===== config.mk =====
export PLATFORM = ihp-sg13g2
export DESIGN_NAME = instr_fetch
export DESIGN_NICKNAME = d
export VERILOG_FILES = /design/src/rtl/instr_fetch.sv
export SDC_FILE = /design/constraint.sdc
export NUM_CORES = 1
export LEC_CHECK = 0
export BUFFER_PORTS_ARGS = -buffer_cell sg13g2_buf_2
export CELL_PAD_IN_SITES_DETAIL_PLACEMENT = 2
export CELL_PAD_IN_SITES_GLOBAL_PLACEMENT = 2
export CORE_MARGIN = 35
export CORE_UTILIZATION = 36
export CTS_BUF_LIST = sg13g2_buf_2
export DETAILED_ROUTE_END_ITERATION = 8
export HOLD_SLACK_MARGIN = 0.08
export MAX_ROUTING_LAYER = Metal4
export PLACE_DENSITY_LB_ADDON = 0.3
export SLEW_MARGIN = 20
export SYNTH_ARGS = -nofsm -noshare
export SYNTH_HDL_FRONTEND = slang
export SYNTH_SLANG_ARGS = --single-unit
export TNS_END_PERCENT = 20

===== constraint.sdc =====
create_clock -name clk -period 3.9 [get_ports clk]
set_input_delay 1.17 -clock clk [delete_from_list [all_inputs] [get_ports clk]]
set_output_delay 1.17 -clock clk [all_outputs]
set_load 0.02 [all_outputs]

===== src/rtl/instr_fetch.sv =====
// Fetch stage: owns the PC, drives imem, pairs each 1-cycle imem response
// with its PC and presents {pc, instr} to decode over valid/ready.
// A single hold entry absorbs decode backpressure; redirects flush the
// in-flight fetch and restart at the aligned target.
module instr_fetch #(
  parameter int                ADDR_W       = 32,
  parameter int                INSTR_W      = 32,
  parameter logic [ADDR_W-1:0] RESET_VECTOR = ADDR_W'('h01000000)
) (
  input  logic               clk,
  input  logic               rst,
  output logic [ADDR_W-1:0]  imem_addr,
  output logic               imem_en,
  input  logic [INSTR_W-1:0] imem_instr,
  output logic               if_valid,
  input  logic               if_ready,
  output logic [ADDR_W-1:0]  if_pc,
  output logic [INSTR_W-1:0] if_instr,
  input  logic               redirect_valid,
  input  logic [ADDR_W-1:0]  redirect_target
);

  typedef enum logic {
    RUN,
    STALL
  } state_t;

  state_t             state, state_next;
  logic [ADDR_W-1:0]  pc, pc_next;
  logic               req_valid, req_valid_next;
  logic [ADDR_W-1:0]  req_pc, req_pc_next;
  logic [ADDR_W-1:0]  hold_pc, hold_pc_next;
  logic [INSTR_W-1:0] hold_instr, hold_instr_next;
  logic               issue;

  // Decode-side view and fetch issue: a redirect or reset suppresses both.
  // In STALL the hold entry is presented; in RUN the live imem response is.
  always_comb begin
    issue    = 1'b0;
    if_valid = 1'b0;
    if_pc    = '0;
    if_instr = '0;
    if (!rst && !redirect_valid) begin
      if (state == RUN) begin
        issue    = !req_valid || if_ready;
        if_valid = req_valid;
        if (req_valid) begin
          if_pc    = req_pc;
          if_instr = imem_instr;
        end
      end else begin
        issue    = if_ready;
        if_valid = 1'b1;
        if_pc    = hold_pc;
        if_instr = hold_instr;
      end
    end
    imem_en   = issue;
    imem_addr = pc;
  end

  // Next-state: redirect first, then capture into the hold entry on
  // backpressure, otherwise issue the next sequential fetch.
  always_comb begin
    state_next      = state;
    pc_next         = pc;
    req_valid_next  = req_valid;
    req_pc_next     = req_pc;
    hold_pc_next    = hold_pc;
    hold_instr_next = hold_instr;
    if (redirect_valid) begin
      state_next      = RUN;
      req_valid_next  = 1'b0;
      pc_next         = {redirect_target[ADDR_W-1:2], 2'b00};
      hold_pc_next    = '0;
      hold_instr_next = '0;
    end else if (state == RUN && req_valid && !if_ready) begin
      state_next      = STALL;
      req_valid_next  = 1'b0;
      hold_pc_next    = req_pc;
      hold_instr_next = imem_instr;
    end else if (issue) begin
      state_next     = RUN;
      req_valid_next = 1'b1;
      req_pc_next    = pc;
      pc_next        = pc + ADDR_W'(4);
    end else begin
      req_valid_next = 1'b0;
    end
  end

  // State registers, cleared immediately on reset.
  always_ff @(posedge clk or posedge rst) begin
    if (rst) begin
      state      <= RUN;
      pc         <= RESET_VECTOR;
      req_valid  <= 1'b0;
      req_pc     <= '0;
      hold_pc    <= '0;
      hold_instr <= '0;
    end else begin
      state      <= state_next;
      pc         <= pc_next;
      req_valid  <= req_valid_next;
      req_pc     <= req_pc_next;
      hold_pc    <= hold_pc_next;
      hold_instr <= hold_instr_next;
    end
  end

endmodule


# ---- After elaboration in Yosys (flattened, before gate mapping)
# Cells that the tools add are included.
dict set report word_totals {
  wordCells 47
  ff_bits 130
  out_inout_bits 98
}
dict set report op_classes {
  mux 23
  n_reduce_logical 13
  eq_ne 1
  addsub 1
  bitwise 3
}
# op n
set op_table {}
lappend op_table {{32-bit two-way mux} 13}
lappend op_table {{32-bit by 3-bit adder with 32-bit output (second input constant)} 1}
lappend op_table {{1-bit two-way mux} 10}
lappend op_table {{1-bit logical NOT} 4}
lappend op_table {{2-bit nonzero test} 2}
lappend op_table {{1-bit logical AND} 3}
lappend op_table {{1-bit NOT} 3}
lappend op_table {{3-bit AND reduction} 1}
lappend op_table {{3-bit nonzero test} 1}
lappend op_table {{2-bit inequality test (second input constant)} 1}
lappend op_table {{2-bit AND reduction} 1}
lappend op_table {{1-bit logical OR} 1}

# ---- Depth between registers and ports, before layout
# Gate-level depths: netlist (run 1).
dict set report logic_depth {
  word_depth 7
  depth_mapped 8
}

# ---- Worst setup path before layout (run 1)
# Ideal clock, no wire load.
dict set report synth_path {
  path_kind {input port to output port}
  from {input redirect_valid}
  to {output if_pc[24]}
  path_slack_ns 0.915
  stages 5
  t_arrival_ns 1.815
  n_path_buf 3
  path_cell_list {buf_2 > or2_1 > buf_1 > buf_1 > a21oi_1}
}
dict set report synth_between {
  elab_chain_len 3
}
# element line
set synth_lines {}
lappend synth_lines {{start, declared} 19} ;# input logic redirect_valid,
lappend synth_lines {{1-bit logical NOT} 43} ;# if (!rst && !redirect_valid) begin
lappend synth_lines {{1-bit logical AND} 43}
lappend synth_lines {{32-bit two-way mux} 43}
lappend synth_lines {{end, declared} 17} ;# output logic [ADDR_W-1:0] if_pc,
# Every way passes these cells.

# ---- Worst setup path after layout (run 1)
dict set report layout_path {
  from {input if_ready}
  to {output imem_en}
}
dict set report layout_between {
  elab_chain_len 3
}
# element line
set layout_lines {}
lappend layout_lines {{start, declared} 16} ;# input logic if_ready,
lappend layout_lines {{1-bit logical OR} 45} ;# issue = !req_valid || if_ready;
lappend layout_lines {{1-bit two-way mux (*)} 44} ;# if (state == RUN) begin
lappend layout_lines {{1-bit two-way mux (*)} 43}
lappend layout_lines {{end, declared} 13} ;# output logic imem_en,
# Every way passes the cells marked *; elsewhere a longest branch is shown, timed or not.

==> results of run 1 <==
==> layer usage <==
layer	part of all wire (%)	global-route usage, %
Metal4	0.81	0.0549
Metal3	44	11.0
Metal2	55	17.8
Metal5	0	-
==> cells in the mapped netlist <==
cell	number
a21o_1	5
and3_2	2
dfrbpq_1	125
inv_1	74
nor4_1	1
buf_2	16
nand3b_1	63
and3_1	3
inv_2	1
nand4_1	5
nor2b_1	11
mux2_1	26
o21ai_1	28
buf_1	47
buf_4	2
buf_8	2
nand2b_1	13
a22oi_1	77
tielo	1
and2_1	8
a21oi_1	73
nor3_2	1
and4_1	7
nand2_1	93
nor2_1	20
or2_1	2
nand2_2	1
nand3_1	15
nor3_1	2
a221oi_1	3
xnor2_1	2
or3_1	1
nor4_2	2
==> final cells by class <==
type	count	area [um^2]	area share, %
flip-flops and latches	125	6120	43.9
repair buffers	260	2180	15.6
diodes	1	5.44	0.0390
clock inverters	3	16.3	0.117
multi-input cells	464	4760	34.1
clock buffers	49	445	3.19
inverters	75	410	2.94
tie cells	2	14.5	0.104
==> critical path: stages <==
cell and delay, ns:
buf_2 0.06, o21ai_1 0.56, inv_2 0.29, buf_2 0.17
==> flip-flops by register name, summed over array words and instances (netlist names) <==
| signal | flops |
|---|---|
| state | 1 |
| req_pc | 30 |
| hold_instr | 32 |
| imem_addr | 30 |
| hold_pc | 31 |
| req_valid | 1 |
==> power by group through the flow <==
stage	Clock (W)	Sequential (W)	Combinational, W
floorplan	0	0.00196	0.000179
global placement	0	0.00196	0.000292
detailed placement	0	0.00197	0.000305
CTS	0.000583	0.00195	0.000307
global route	0.000653	0.00196	0.000334
finish	0.000580	0.00194	0.000304
==> cells by family after synthesis <==
| family | count (synthesis) |
|---|---|
| buf+inv | 142 |
| flops | 125 |
| compound gates | 186 |
| other cells | 1 |
| xor+xnor | 2 |
| mux | 26 |
| simple gates | 250 |
==> through the flow <==
| stage | instance area [um^2] | utilization (%) | hold slack, ns | setup WS [ns] |
|---|---|---|---|---|
| finish | 14000 | 43.3 | 0.279 | 0.470 |
| global route | 13900 | 43.3 | 0.292 | 0.362 |
| CTS | 13900 | 43.3 | 0.278 | 0.468 |
| detailed placement | 13500 | 41.8 | 0.263 | 0.472 |
| global placement | 13500 | 41.8 | 0.266 | 0.447 |
| floorplan | 11900 | - | 0.253 | 0.383 |
==> path summary, 6_finish.rpt <==
check                                       startpoint                        end  slack [ns]  depth (start not counted)
worst max register to register     req_valid$_DFF_PP0_  imem_addr[29]$_DFFE_PP0P_        1.67                          8
min in group asynchronous                          rst    hold_pc[19]$_DFFE_PP0P_        1.22                          3
worst min-delay path            hold_pc[1]$_DFFE_PP0P_     hold_pc[1]$_DFFE_PP0P_        0.28                          1
worst max-delay path                          if_ready                    imem_en        0.47                          4
worst min register to register  hold_pc[1]$_DFFE_PP0P_     hold_pc[1]$_DFFE_PP0P_        0.28                          1
max in group asynchronous                          rst  imem_addr[13]$_DFFE_PP0P_        1.93                          6
==> parameters.txt, run 1 <==
Parameter                              Value

Power
  Fraction of power spent switching nets ... 20.7%
  Pwr dens ... 203 mW/mm^2
  Pwr Total ... 0.00283 W
  Leakage power of the design ... 1170 nW
  Portion of total power attributed to sequential cells ... 68.8%
  IR drop worst, VDD ... 0.00232 V
  Net switching power figure ... 0.000584 W
  Internal Dissipation ... 0.00224 W
  Power share of the combinational group ... 10.7%
  Clock share of power ... 20.5%

Floorplan
  Die extent in y ... 252 um
  Starting utilization of the core area ... 36.8%
  Core area ... 0.0322 mm^2
  Floorplan row count ... 47
  Num ports ... 166
  Overall die area ... 0.0633 mm^2
  Number of well taps ... 0
  Die X ... 252 um

Route
  Violation count after the first detailed-route iteration ... 258
  Post-route Metal2 wirelength ... 19.1 mm
  Number of search-and-repair iterations in the first detailed-routing pass ... 4
  Sum of Metal4 wire segment lengths after detailed routing ... 278 um
  Post-route DRC violation count ... 0
  Antenna Nets Post-Route ... 0
  Average detailed-routed wire length per instance ... 35.1 um
  Vias ... 6075
  Metal3 routed WL ... 15.1 mm
  Overall routed net length ... 34.4 mm
  Ratio of routed vias to standard cells ... 6.21

Placement
  Routability Congestion ... 0.687
  Number of placed instances with taps included ... 926
  Number of buffers added on ports ... 161
  Sum of net half-perimeters after detailed placement ... 27.8 mm

Global routing
  Initial antenna violation count ... 0
  GRT Resource Usage Total ... 9.74%
  Wire length of the first global-routing pass ... 50.6 mm
  Maximum number of pins on one net before global-route repair ... 17
  Vias in the first global route ... 6655
  GRT overflow ... 0

Timing
  Setup TNS ... 0 ns
  Ratio of final minimum period to clock period ... 87.9%
  Setup skew after layout ... 0.0201 ns
  Max-slew violation count ... 0
  Count of final setup violators ... 0
  Unrepaired setup endpoints after global routing ... false
  Hold Vio Cnt, Final ... 0
  Final worst path period need ... 3.43 ns
  Maximum frequency from static timing analysis ... 292 MHz
  Pins over their fanout limit ... 1
  Max-Slew Margin vs Limit ... 71.0%
  Pin slew with the least headroom to its limit ... 0.728 ns

Clock network
  Deepest clock path buffer count ... 3
  CTS hold repair buffers ... 0
  CTS tree ... done
  Number of gates given a new drive strength after cts ... 0
  TritonCTS buffer count ... 49
  Insertion delay of the later-clocked pin in the worst-skew pair ... 0.43 ns
  Count of buffers added by post-CTS timing repair for setup ... 0
  Clock-pin slew reported for the worst setup and hold paths after clock tree synthesis ... 0.05 ns
  Number of clock sinks ... 125
  CTS root buf ... buf_2
  H-tree levels ... 5

Worst setup path
  CP Data Required Time ... 2.73 ns
  CP arrival ... 2.26 ns
  CP endpoint kind ... primary output
  Crit start category ... primary input
  Worst Setup Path Type ... in2out
  Maximum fanout count along the critical path ... 8

Run status
  Violated checks ... max-fanout violations
  Run status ... finished with violations

Synth
  XOR/XNOR Fraction of Synth Area ... 0.245%
  Sequential cell area fraction in the yosys report ... 51.6%
  Post-synthesis share of cell area spent on and, or, nand and nor gates ... 20.2%
  Number of unique standard cell types used by synthesis ... 33
  Mean instance size in the synthesized netlist ... 16.2 um^2
  Area leader, netlist ... dfrbpq_1
  Fraction of synthesized area in multiplexers ... 3.98%
  Ranking of synthesized cells by area ... dfrbpq_1, a22oi_1, nand3b_1
  Area share of the largest cell type after synthesis ... 51.6%
  Dominant combinational cell family by area after synthesis ... simple AND/OR/NAND/NOR gates
  Synthesis-stage register bit count ... 125
  Cell area after technology mapping ... 0.0119 mm^2
  Synthesized netlist cell count ... 732
  Area fraction in compound gates after synthesis ... 15.7%
  Yosys warning total ... 1

Cells and area
  Number of nets in the layout ... 1045
  Most common cell after layout, fill and taps aside ... buf_2
  Fraction of final layout cells sized beyond drive strength 1 ... 22.3%
  Layout Cells excl Fill ... 979
  Synth-to-Final Area Change ... 17.6%
  Highest-count cells in the layout ignoring fill and taps ... buf_2, dfrbpq_1, buf_1
  Fill cell count ... 2168

Hold path
  Worst min-delay path class ... reg2reg

Job
  Max-cap viol count ... 0
Power figures use the tool's default switching activity.
==> run 2, diff against run 1 <==
--- a/config.mk
+++ b/config.mk
@@ -8,6 +8,7 @@
 export BUFFER_PORTS_ARGS = -buffer_cell sg13g2_buf_2
 export CELL_PAD_IN_SITES_DETAIL_PLACEMENT = 2
 export CELL_PAD_IN_SITES_GLOBAL_PLACEMENT = 2
+export CORE_ASPECT_RATIO = 1.2
 export CORE_MARGIN = 35
 export CORE_UTILIZATION = 36
 export CTS_BUF_LIST = sg13g2_buf_2
==> run 2 against run 1 <==
  * The run still ends with max-fanout violations unresolved
  * Critical path type unchanged
  * First-iteration DRC count down 2.7%
  * Combinational power shrank 1%
  * Clock skew decreased by 0.0027 ns
  * Global-route usage down 0.20 points
  * Cell area about the same
  * Sequential cell count is the same
  * Non-clock buffer count is 1 higher
  * Power down 0.16%
  * Via count shrank 0.58%
  * Register-to-register slack gained 0.09 ns
  * Clock-buffer cell count did not move
==> parameters.txt, run 2 (synthesis results as in run 1) <==
Parameter                              Value

Placement
  Number of buffers added on ports ... 161 (unchanged)
  Sum of net half-perimeters after detailed placement ... 27.6 mm (was 27.8 mm)
  Routability Congestion ... 0.694 (was 0.687)

Worst setup path
  CP Data Required Time ... 2.73 ns (about the same)
  Library cell appearing most often on the critical path ... buf_1 (was buf_2)
  CP endpoint kind ... primary output (unchanged)
  Crit-path slowest cell ... buf_1 (was o21ai_1)
  Worst Setup Path Type ... in2out (unchanged)
  Cell breakdown of the critical path ... buf_2, or2_1, buf_1, buf_1, buf_1, a21oi_1, buf_2 (was buf_2, o21ai_1, inv_2, buf_2)
  Crit start category ... primary input (unchanged)
  Maximum fanout count along the critical path ... 8 (unchanged)
  CP arrival ... 2.27 ns (was 2.26 ns)
  Critical path's largest stage delay ... 0.24 ns (was 0.56 ns)

Cells and area
  Number of nets in the layout ... 1046 (was 1045)
  Fill cell count ... 2184 (was 2168)
  Final Core Density ... 43.7% (was 43.3%)
  Fraction of final layout cells sized beyond drive strength 1 ... 22.3% (about the same)
  Sequential cell area ... 0.00612 mm^2 (unchanged)
  Highest-count cells in the layout ignoring fill and taps ... buf_2, dfrbpq_1, buf_1 (unchanged)
  Area of combinational cells with multiple inputs ... 0.00476 mm^2 (unchanged)
  Top flop regs ... hold_instr (32), hold_pc (31) (unchanged)
  Synth-to-Final Area Change ... 17.7% (was 17.6%)
  Register with the most flip-flops ... hold_instr (unchanged)
  Max reg flops ... 32 (unchanged)
  Most common cell after layout, fill and taps aside ... buf_2 (unchanged)

Clock network
  Number of clock sinks ... 125 (unchanged)
  CTS root buf ... buf_2 (unchanged)
  Deepest clock path buffer count ... 3 (unchanged)
  TritonCTS buffer count ... 49 (unchanged)
  CTS hold repair buffers ... 0 (unchanged)
  H-tree levels ... 5 (unchanged)
  Number of gates given a new drive strength after cts ... 0 (unchanged)
  Count of buffers added by post-CTS timing repair for setup ... 0 (unchanged)
  Clock-pin slew reported for the worst setup and hold paths after clock tree synthesis ... 0.06 ns (was 0.05 ns)
  CTS tree ... done (unchanged)
  Insertion delay of the later-clocked pin in the worst-skew pair ... 0.42 ns (was 0.43 ns)

Power
  Fraction of power spent switching nets ... 20.6% (was 20.7%)
  IR drop worst, VDD ... 0.00210 V (was 0.00232 V)
  Power share of the combinational group ... 10.6% (was 10.7%)
  Net switching power figure ... 0.000580 W (was 0.000584 W)
  Pwr dens ... 202 mW/mm^2 (was 203 mW/mm^2)
  Clock share of power ... 20.6% (was 20.5%)
  Internal Dissipation ... 0.00224 W (about the same)
  Leakage power of the design ... 1150 nW (was 1170 nW)
  Portion of total power attributed to sequential cells ... 68.8% (about the same)

Global routing
  Wire length of the first global-routing pass ... 50.3 mm (was 50.6 mm)
  GRT Resource Usage Total ... 9.55% (was 9.74%)
  Vias in the first global route ... 6753 (was 6655)
  GRT overflow ... 0 (unchanged)
  Maximum number of pins on one net before global-route repair ... 17 (unchanged)
  Initial antenna violation count ... 1 (was 0)

Route
  Number of search-and-repair iterations in the first detailed-routing pass ... 5 (was 4)
  Antenna Nets Post-Route ... 0 (unchanged)
  Vias ... 6040 (was 6075)
  Average detailed-routed wire length per instance ... 34.3 um (was 35.1 um)
  Ratio of routed vias to standard cells ... 6.16 (was 6.21)
  Violation count after the first detailed-route iteration ... 251 (was 258)
  Post-route DRC violation count ... 0 (unchanged)
  Overall routed net length ... 33.6 mm (was 34.4 mm)

Floorplan
  Starting utilization of the core area ... 37.2% (was 36.8%)
  Number of well taps ... 0 (unchanged)
  Overall die area ... 0.0634 mm^2 (was 0.0633 mm^2)
  Core area ... 0.0319 mm^2 (was 0.0322 mm^2)
  Die X ... 236 um (was 252 um)
  Die extent in y ... 269 um (was 252 um)
  Floorplan row count ... 51 (was 47)
  Num ports ... 166 (unchanged)

Run status
  Run status ... finished with violations (unchanged)
  Violated checks ... max-fanout violations (unchanged)

Timing
  Pins over their fanout limit ... 1 (unchanged)
  Hold Vio Cnt, Final ... 0 (unchanged)
  Setup skew after layout ... 0.0173 ns (was 0.0201 ns)
  Max-slew violation count ... 0 (unchanged)
  Max-Slew Margin vs Limit ... 88.4% (was 71.0%)
  Pin slew with the least headroom to its limit ... 0.292 ns (was 0.728 ns)
  Count of final setup violators ... 0 (unchanged)
  Unrepaired setup endpoints after global routing ... false (unchanged)
  Ratio of final minimum period to clock period ... 88.3% (was 87.9%)
  Setup TNS ... 0 ns (unchanged)
  Maximum frequency from static timing analysis ... 290 MHz (was 292 MHz)
  Final worst path period need ... 3.44 ns (was 3.43 ns)

Job
  Max-cap viol count ... 0 (unchanged)

Hold path
  Worst min-delay path class ... reg2reg (unchanged)
-- run 2: cell type report --
class / instances / area share [%]
sequential: 125 / 43.9
multi-input combinational: 464 / 34.1
timing repair buffer: 261 / 15.7
clock buffer: 49 / 3.18
inverter: 75 / 2.94
clock inverter: 3 / 0.117
tie: 2 / 0.104
antenna: 1 / 0.0390
-- run 2: path summary, 6_finish.rpt --
check,cells past startpoint,slack (ns),start,endpoint
max,7,0.46,redirect_valid,if_instr[30]
min,1,0.28,hold_pc[1]$_DFFE_PP0P_,hold_pc[1]$_DFFE_PP0P_
max reg2reg,12,1.76,state$_DFFE_PP0P_,hold_instr[23]$_DFFE_PP0P_
min reg2reg,1,0.28,hold_pc[1]$_DFFE_PP0P_,hold_pc[1]$_DFFE_PP0P_
max in group asynchronous,5,2.01,rst,hold_pc[8]$_DFFE_PP0P_
min in group asynchronous,2,1.17,rst,hold_pc[21]$_DFFE_PP0P_
-- run 2: power by group through the flow --
stage               registers (W)  clock network [W]  logic [W]
finish                    0.00194           0.000581   0.000300
global route              0.00195           0.000654   0.000333
CTS                       0.00194           0.000589   0.000305
detailed placement        0.00197                  0   0.000304
global placement          0.00196                  0   0.000292
floorplan                 0.00196                  0   0.000179
-- run 2: worst max-delay path, delay by kind of cell --
kind,cells,cell delay (ns)
AOI/OAI and AO/OA,1,0.07
buffers and inverters,5,0.80
and+or+nand+nor,1,0.21
-- run 2: metal layers --
layer / track usage, % / vias to the layer above / wire [um]
Metal1: - / 3114 / -
Metal2: 17.1 / 2867 / 18100
Metal3: 11.1 / 59 / 15100
Metal4: 0.0609 / 0 / 412
Metal5: - / - / 0
-- run 2: stage by stage --
step / instance area, um^2 / cells / setup slack (ns) / power, W / hold WS [ns]
6_report: 14000 / 980 / 0.457 / 0.00282 / 0.283
4_1_cts: 14000 / 979 / 0.448 / 0.00284 / 0.289
3_5_place_dp: 13500 / 927 / 0.455 / 0.00227 / 0.270
5_1_grt: 14000 / 980 / 0.347 / 0.00294 / 0.298
3_3_place_gp: 13500 / 927 / 0.495 / 0.00225 / 0.264
2_1_floorplan: 11900 / 733 / 0.383 / 0.00214 / 0.253
==> run 3, diff against run 2 <==
--- a/config.mk
+++ b/config.mk
@@ -9,14 +9,13 @@
 export CELL_PAD_IN_SITES_DETAIL_PLACEMENT = 2
 export CELL_PAD_IN_SITES_GLOBAL_PLACEMENT = 2
 export CORE_ASPECT_RATIO = 1.2
-export CORE_MARGIN = 35
 export CORE_UTILIZATION = 36
 export CTS_BUF_LIST = sg13g2_buf_2
 export DETAILED_ROUTE_END_ITERATION = 8
 export HOLD_SLACK_MARGIN = 0.08
 export MAX_ROUTING_LAYER = Metal4
 export PLACE_DENSITY_LB_ADDON = 0.3
-export SLEW_MARGIN = 20
+export RECOVER_POWER = 25
 export SYNTH_ARGS = -nofsm -noshare
 export SYNTH_HDL_FRONTEND = slang
 export SYNTH_SLANG_ARGS = --single-unit
==> run 3 against run 2 <==
  * The flow still finishes with violations (max-fanout violations)
  * Critical path type unchanged
  * Critical endpoint is now if_instr[28]
  * Cell area is 0.10% higher
  * Die area decreased by 26%
  * Core utilization down 0.67 points
  * Largest power group unchanged
  * Hold slack better by 0.0086 ns
  * Via count shrank 0.12%
  * Wire length is 7.7% lower
  * Clock power is 0.7% higher
  * Largest cell class unchanged
  * Power about the same
==> parameters.txt, run 3 (synthesis results as in run 1) <==
Parameter                              Value

Run status
  Run status ... finished with violations (unchanged)
  Violated checks ... max-fanout violations (unchanged)

Clock network
  Clock-pin slew reported for the worst setup and hold paths after clock tree synthesis ... 0.05 ns (was 0.06 ns)
  Deepest clock path buffer count ... 3 (unchanged)
  H-tree levels ... 5 (unchanged)
  Insertion delay of the later-clocked pin in the worst-skew pair ... 0.43 ns (was 0.42 ns)
  CTS tree ... done (unchanged)
  Number of gates given a new drive strength after cts ... 0 (unchanged)
  Number of clock sinks ... 125 (unchanged)
  Count of buffers added by post-CTS timing repair for setup ... 0 (unchanged)
  TritonCTS buffer count ... 49 (unchanged)
  CTS hold repair buffers ... 0 (unchanged)
  CTS root buf ... buf_2 (unchanged)

Worst setup path
  CP Data Required Time ... 2.73 ns (about the same)
  Largest delay share family, worst path ... buffers and inverters (unchanged)
  Worst Setup Path Type ... in2out (unchanged)
  Flop2flop setup slack ... 1.53 ns (was 1.76 ns)
  Crit start category ... primary input (unchanged)
  Critical path's largest stage delay ... 0.22 ns (was 0.24 ns)
  Combined buffer and inverter count along the critical path ... 5 (unchanged)
  CP arrival ... 2.11 ns (was 2.27 ns)
  Library cell appearing most often on the critical path ... buf_1 (unchanged)
  Crit-path slowest cell ... or2_1 (was buf_1)
  CP endpoint kind ... primary output (unchanged)
  Maximum fanout count along the critical path ... 8 (unchanged)
  Cell breakdown of the critical path ... buf_1, or2_1, buf_8, buf_1, buf_1, a21oi_1, buf_2 (was buf_2, or2_1, buf_1, buf_1, buf_1, a21oi_1, buf_2)

Floorplan
  Die X ... 201 um (was 236 um)
  Num ports ... 166 (unchanged)
  Number of well taps ... 0 (unchanged)
  Overall die area ... 0.0469 mm^2 (was 0.0634 mm^2)
  Core area ... 0.0325 mm^2 (was 0.0319 mm^2)
  Floorplan row count ... 52 (was 51)
  Starting utilization of the core area ... 36.5% (was 37.2%)
  Die extent in y ... 234 um (was 269 um)

Timing
  Pin slew with the least headroom to its limit ... 0.375 ns (was 0.292 ns)
  Ratio of final minimum period to clock period ... 84.1% (was 88.3%)
  Count of final setup violators ... 0 (unchanged)
  Max-Slew Margin vs Limit ... 85.0% (was 88.4%)
  Max-slew violation count ... 0 (unchanged)
  Setup TNS ... 0 ns (unchanged)
  Maximum frequency from static timing analysis ... 305 MHz (was 290 MHz)
  Unrepaired setup endpoints after global routing ... false (unchanged)
  Hold Vio Cnt, Final ... 0 (unchanged)
  Setup skew after layout ... 0.0166 ns (was 0.0173 ns)
  Pins over their fanout limit ... 1 (unchanged)
  Final worst path period need ... 3.28 ns (was 3.44 ns)
  Setup WS post-layout ... 0.622 ns (was 0.457 ns)

Route
  Violation count after the first detailed-route iteration ... 309 (was 251)
  Ratio of routed vias to standard cells ... 6.16 (about the same)
  Average detailed-routed wire length per instance ... 31.6 um (was 34.3 um)
  Overall routed net length ... 31.0 mm (was 33.6 mm)
  Number of search-and-repair iterations in the first detailed-routing pass ... 4 (was 5)
  Post-route DRC violation count ... 0 (unchanged)
  Vias ... 6033 (was 6040)
  Antenna Nets Post-Route ... 0 (unchanged)

Job
  Max-cap viol count ... 0 (unchanged)

Global routing
  Initial antenna violation count ... 0 (was 1)
  GRT overflow ... 0 (unchanged)
  GRT Resource Usage Total ... 12.1% (was 9.55%)
  Maximum number of pins on one net before global-route repair ... 17 (unchanged)
  Vias in the first global route ... 6769 (was 6753)
  Wire length of the first global-routing pass ... 47.8 mm (was 50.3 mm)

Placement
  Routability Congestion ... 0.643 (was 0.694)
  Post-Place Worst Slack ... 0.622 ns (was 0.455 ns)
  Number of buffers added on ports ... 161 (unchanged)
  Sum of net half-perimeters after detailed placement ... 24.4 mm (was 27.6 mm)

Cells and area
  Final Core Density ... 43.1% (was 43.7%)
  Number of nets in the layout ... 1047 (was 1046)
  Most common cell after layout, fill and taps aside ... buf_2 (unchanged)
  Register with the most flip-flops ... hold_instr (unchanged)
  Highest-count cells in the layout ignoring fill and taps ... buf_2, dfrbpq_1, buf_1 (unchanged)
  Fill cell count ... 2220 (was 2184)
  Diode count ... 0 (was 1)
  Fraction of final layout cells sized beyond drive strength 1 ... 22.1% (was 22.3%)
  Synth-to-Final Area Change ... 17.8% (was 17.7%)
  Top flop regs ... hold_instr (32), hold_pc (31) (unchanged)
  Max reg flops ... 32 (unchanged)

Power
  Pwr Total ... 0.00282 W (about the same)
  Leakage power of the design ... 1180 nW (was 1150 nW)
  Pwr dens ... 202 mW/mm^2 (about the same)
  IR drop worst, VDD ... 0.00228 V (was 0.00210 V)

Hold path
  Worst min-delay path class ... reg2reg (unchanged)
==> run 3: final cells by class <==
| cell class | count | area [um^2] | area share (%) |
|---|---|---|---|
| clock inverter | 3 | 16.3 | 0.117 |
| clock buffer | 49 | 445 | 3.18 |
| inverter | 75 | 410 | 2.93 |
| timing repair buffer | 262 | 2210 | 15.8 |
| tie | 2 | 14.5 | 0.104 |
| sequential | 125 | 6120 | 43.8 |
| multi-input combinational | 464 | 4760 | 34.1 |
==> run 3: path summary, 6_finish.rpt <==
check                                             from                        to  cells after the start
worst max-delay path                               rst              if_instr[28]                      7
worst min register to register  hold_pc[1]$_DFFE_PP0P_    hold_pc[1]$_DFFE_PP0P_                      1
worst min-delay path            hold_pc[1]$_DFFE_PP0P_    hold_pc[1]$_DFFE_PP0P_                      1
worst max register to register       state$_DFFE_PP0P_    req_pc[13]$_DFFE_PP0P_                     10
min in group asynchronous                          rst  imem_addr[2]$_DFFE_PP0P_                      2
max in group asynchronous                          rst     req_pc[9]$_DFFE_PP0P_                      6
==> run 3: per-layer routing <==
layer   GRT usage (%)  vias up  wire length [um]  share of wire [%]
Metal1              -     3109                 -                  -
Metal3           13.8       35             13900                 45
Metal4         0.0280        0               207               0.67
Metal2           22.0     2889             16900                 54
Metal5              -        -                 0                  0
==> run 3: worst reg2reg max path, stage by stage (launching register included) <==
cell and delay (ns):
dfrbpq_1 0.26, buf_1 0.19, buf_1 0.18, nor2_1 0.07, o21ai_1 0.21, buf_1 0.24, buf_1 0.24, buf_1 0.22
buf_1 0.19, buf_1 0.25, mux2_1 0.21
==> run 3: metrics by stage <==
step                area [um^2]  instances  hold WS [ns]
floorplan                 11900        733         0.253
global placement          13500        928         0.268
detailed placement        13500        928         0.274
CTS                       14000        980         0.291
global route              14000        980         0.298
finish                    14000        980         0.291
==> run 3: report_power, final <==
part | switching, W | internal [W] | total [W]
Sequential | 0.0000768 | 0.00186 | 0.00194
Clock | 0.000335 | 0.000249 | 0.000585
Combinational | 0.000168 | 0.000130 | 0.000298
Total | 0.000580 | 0.00224 | 0.00282
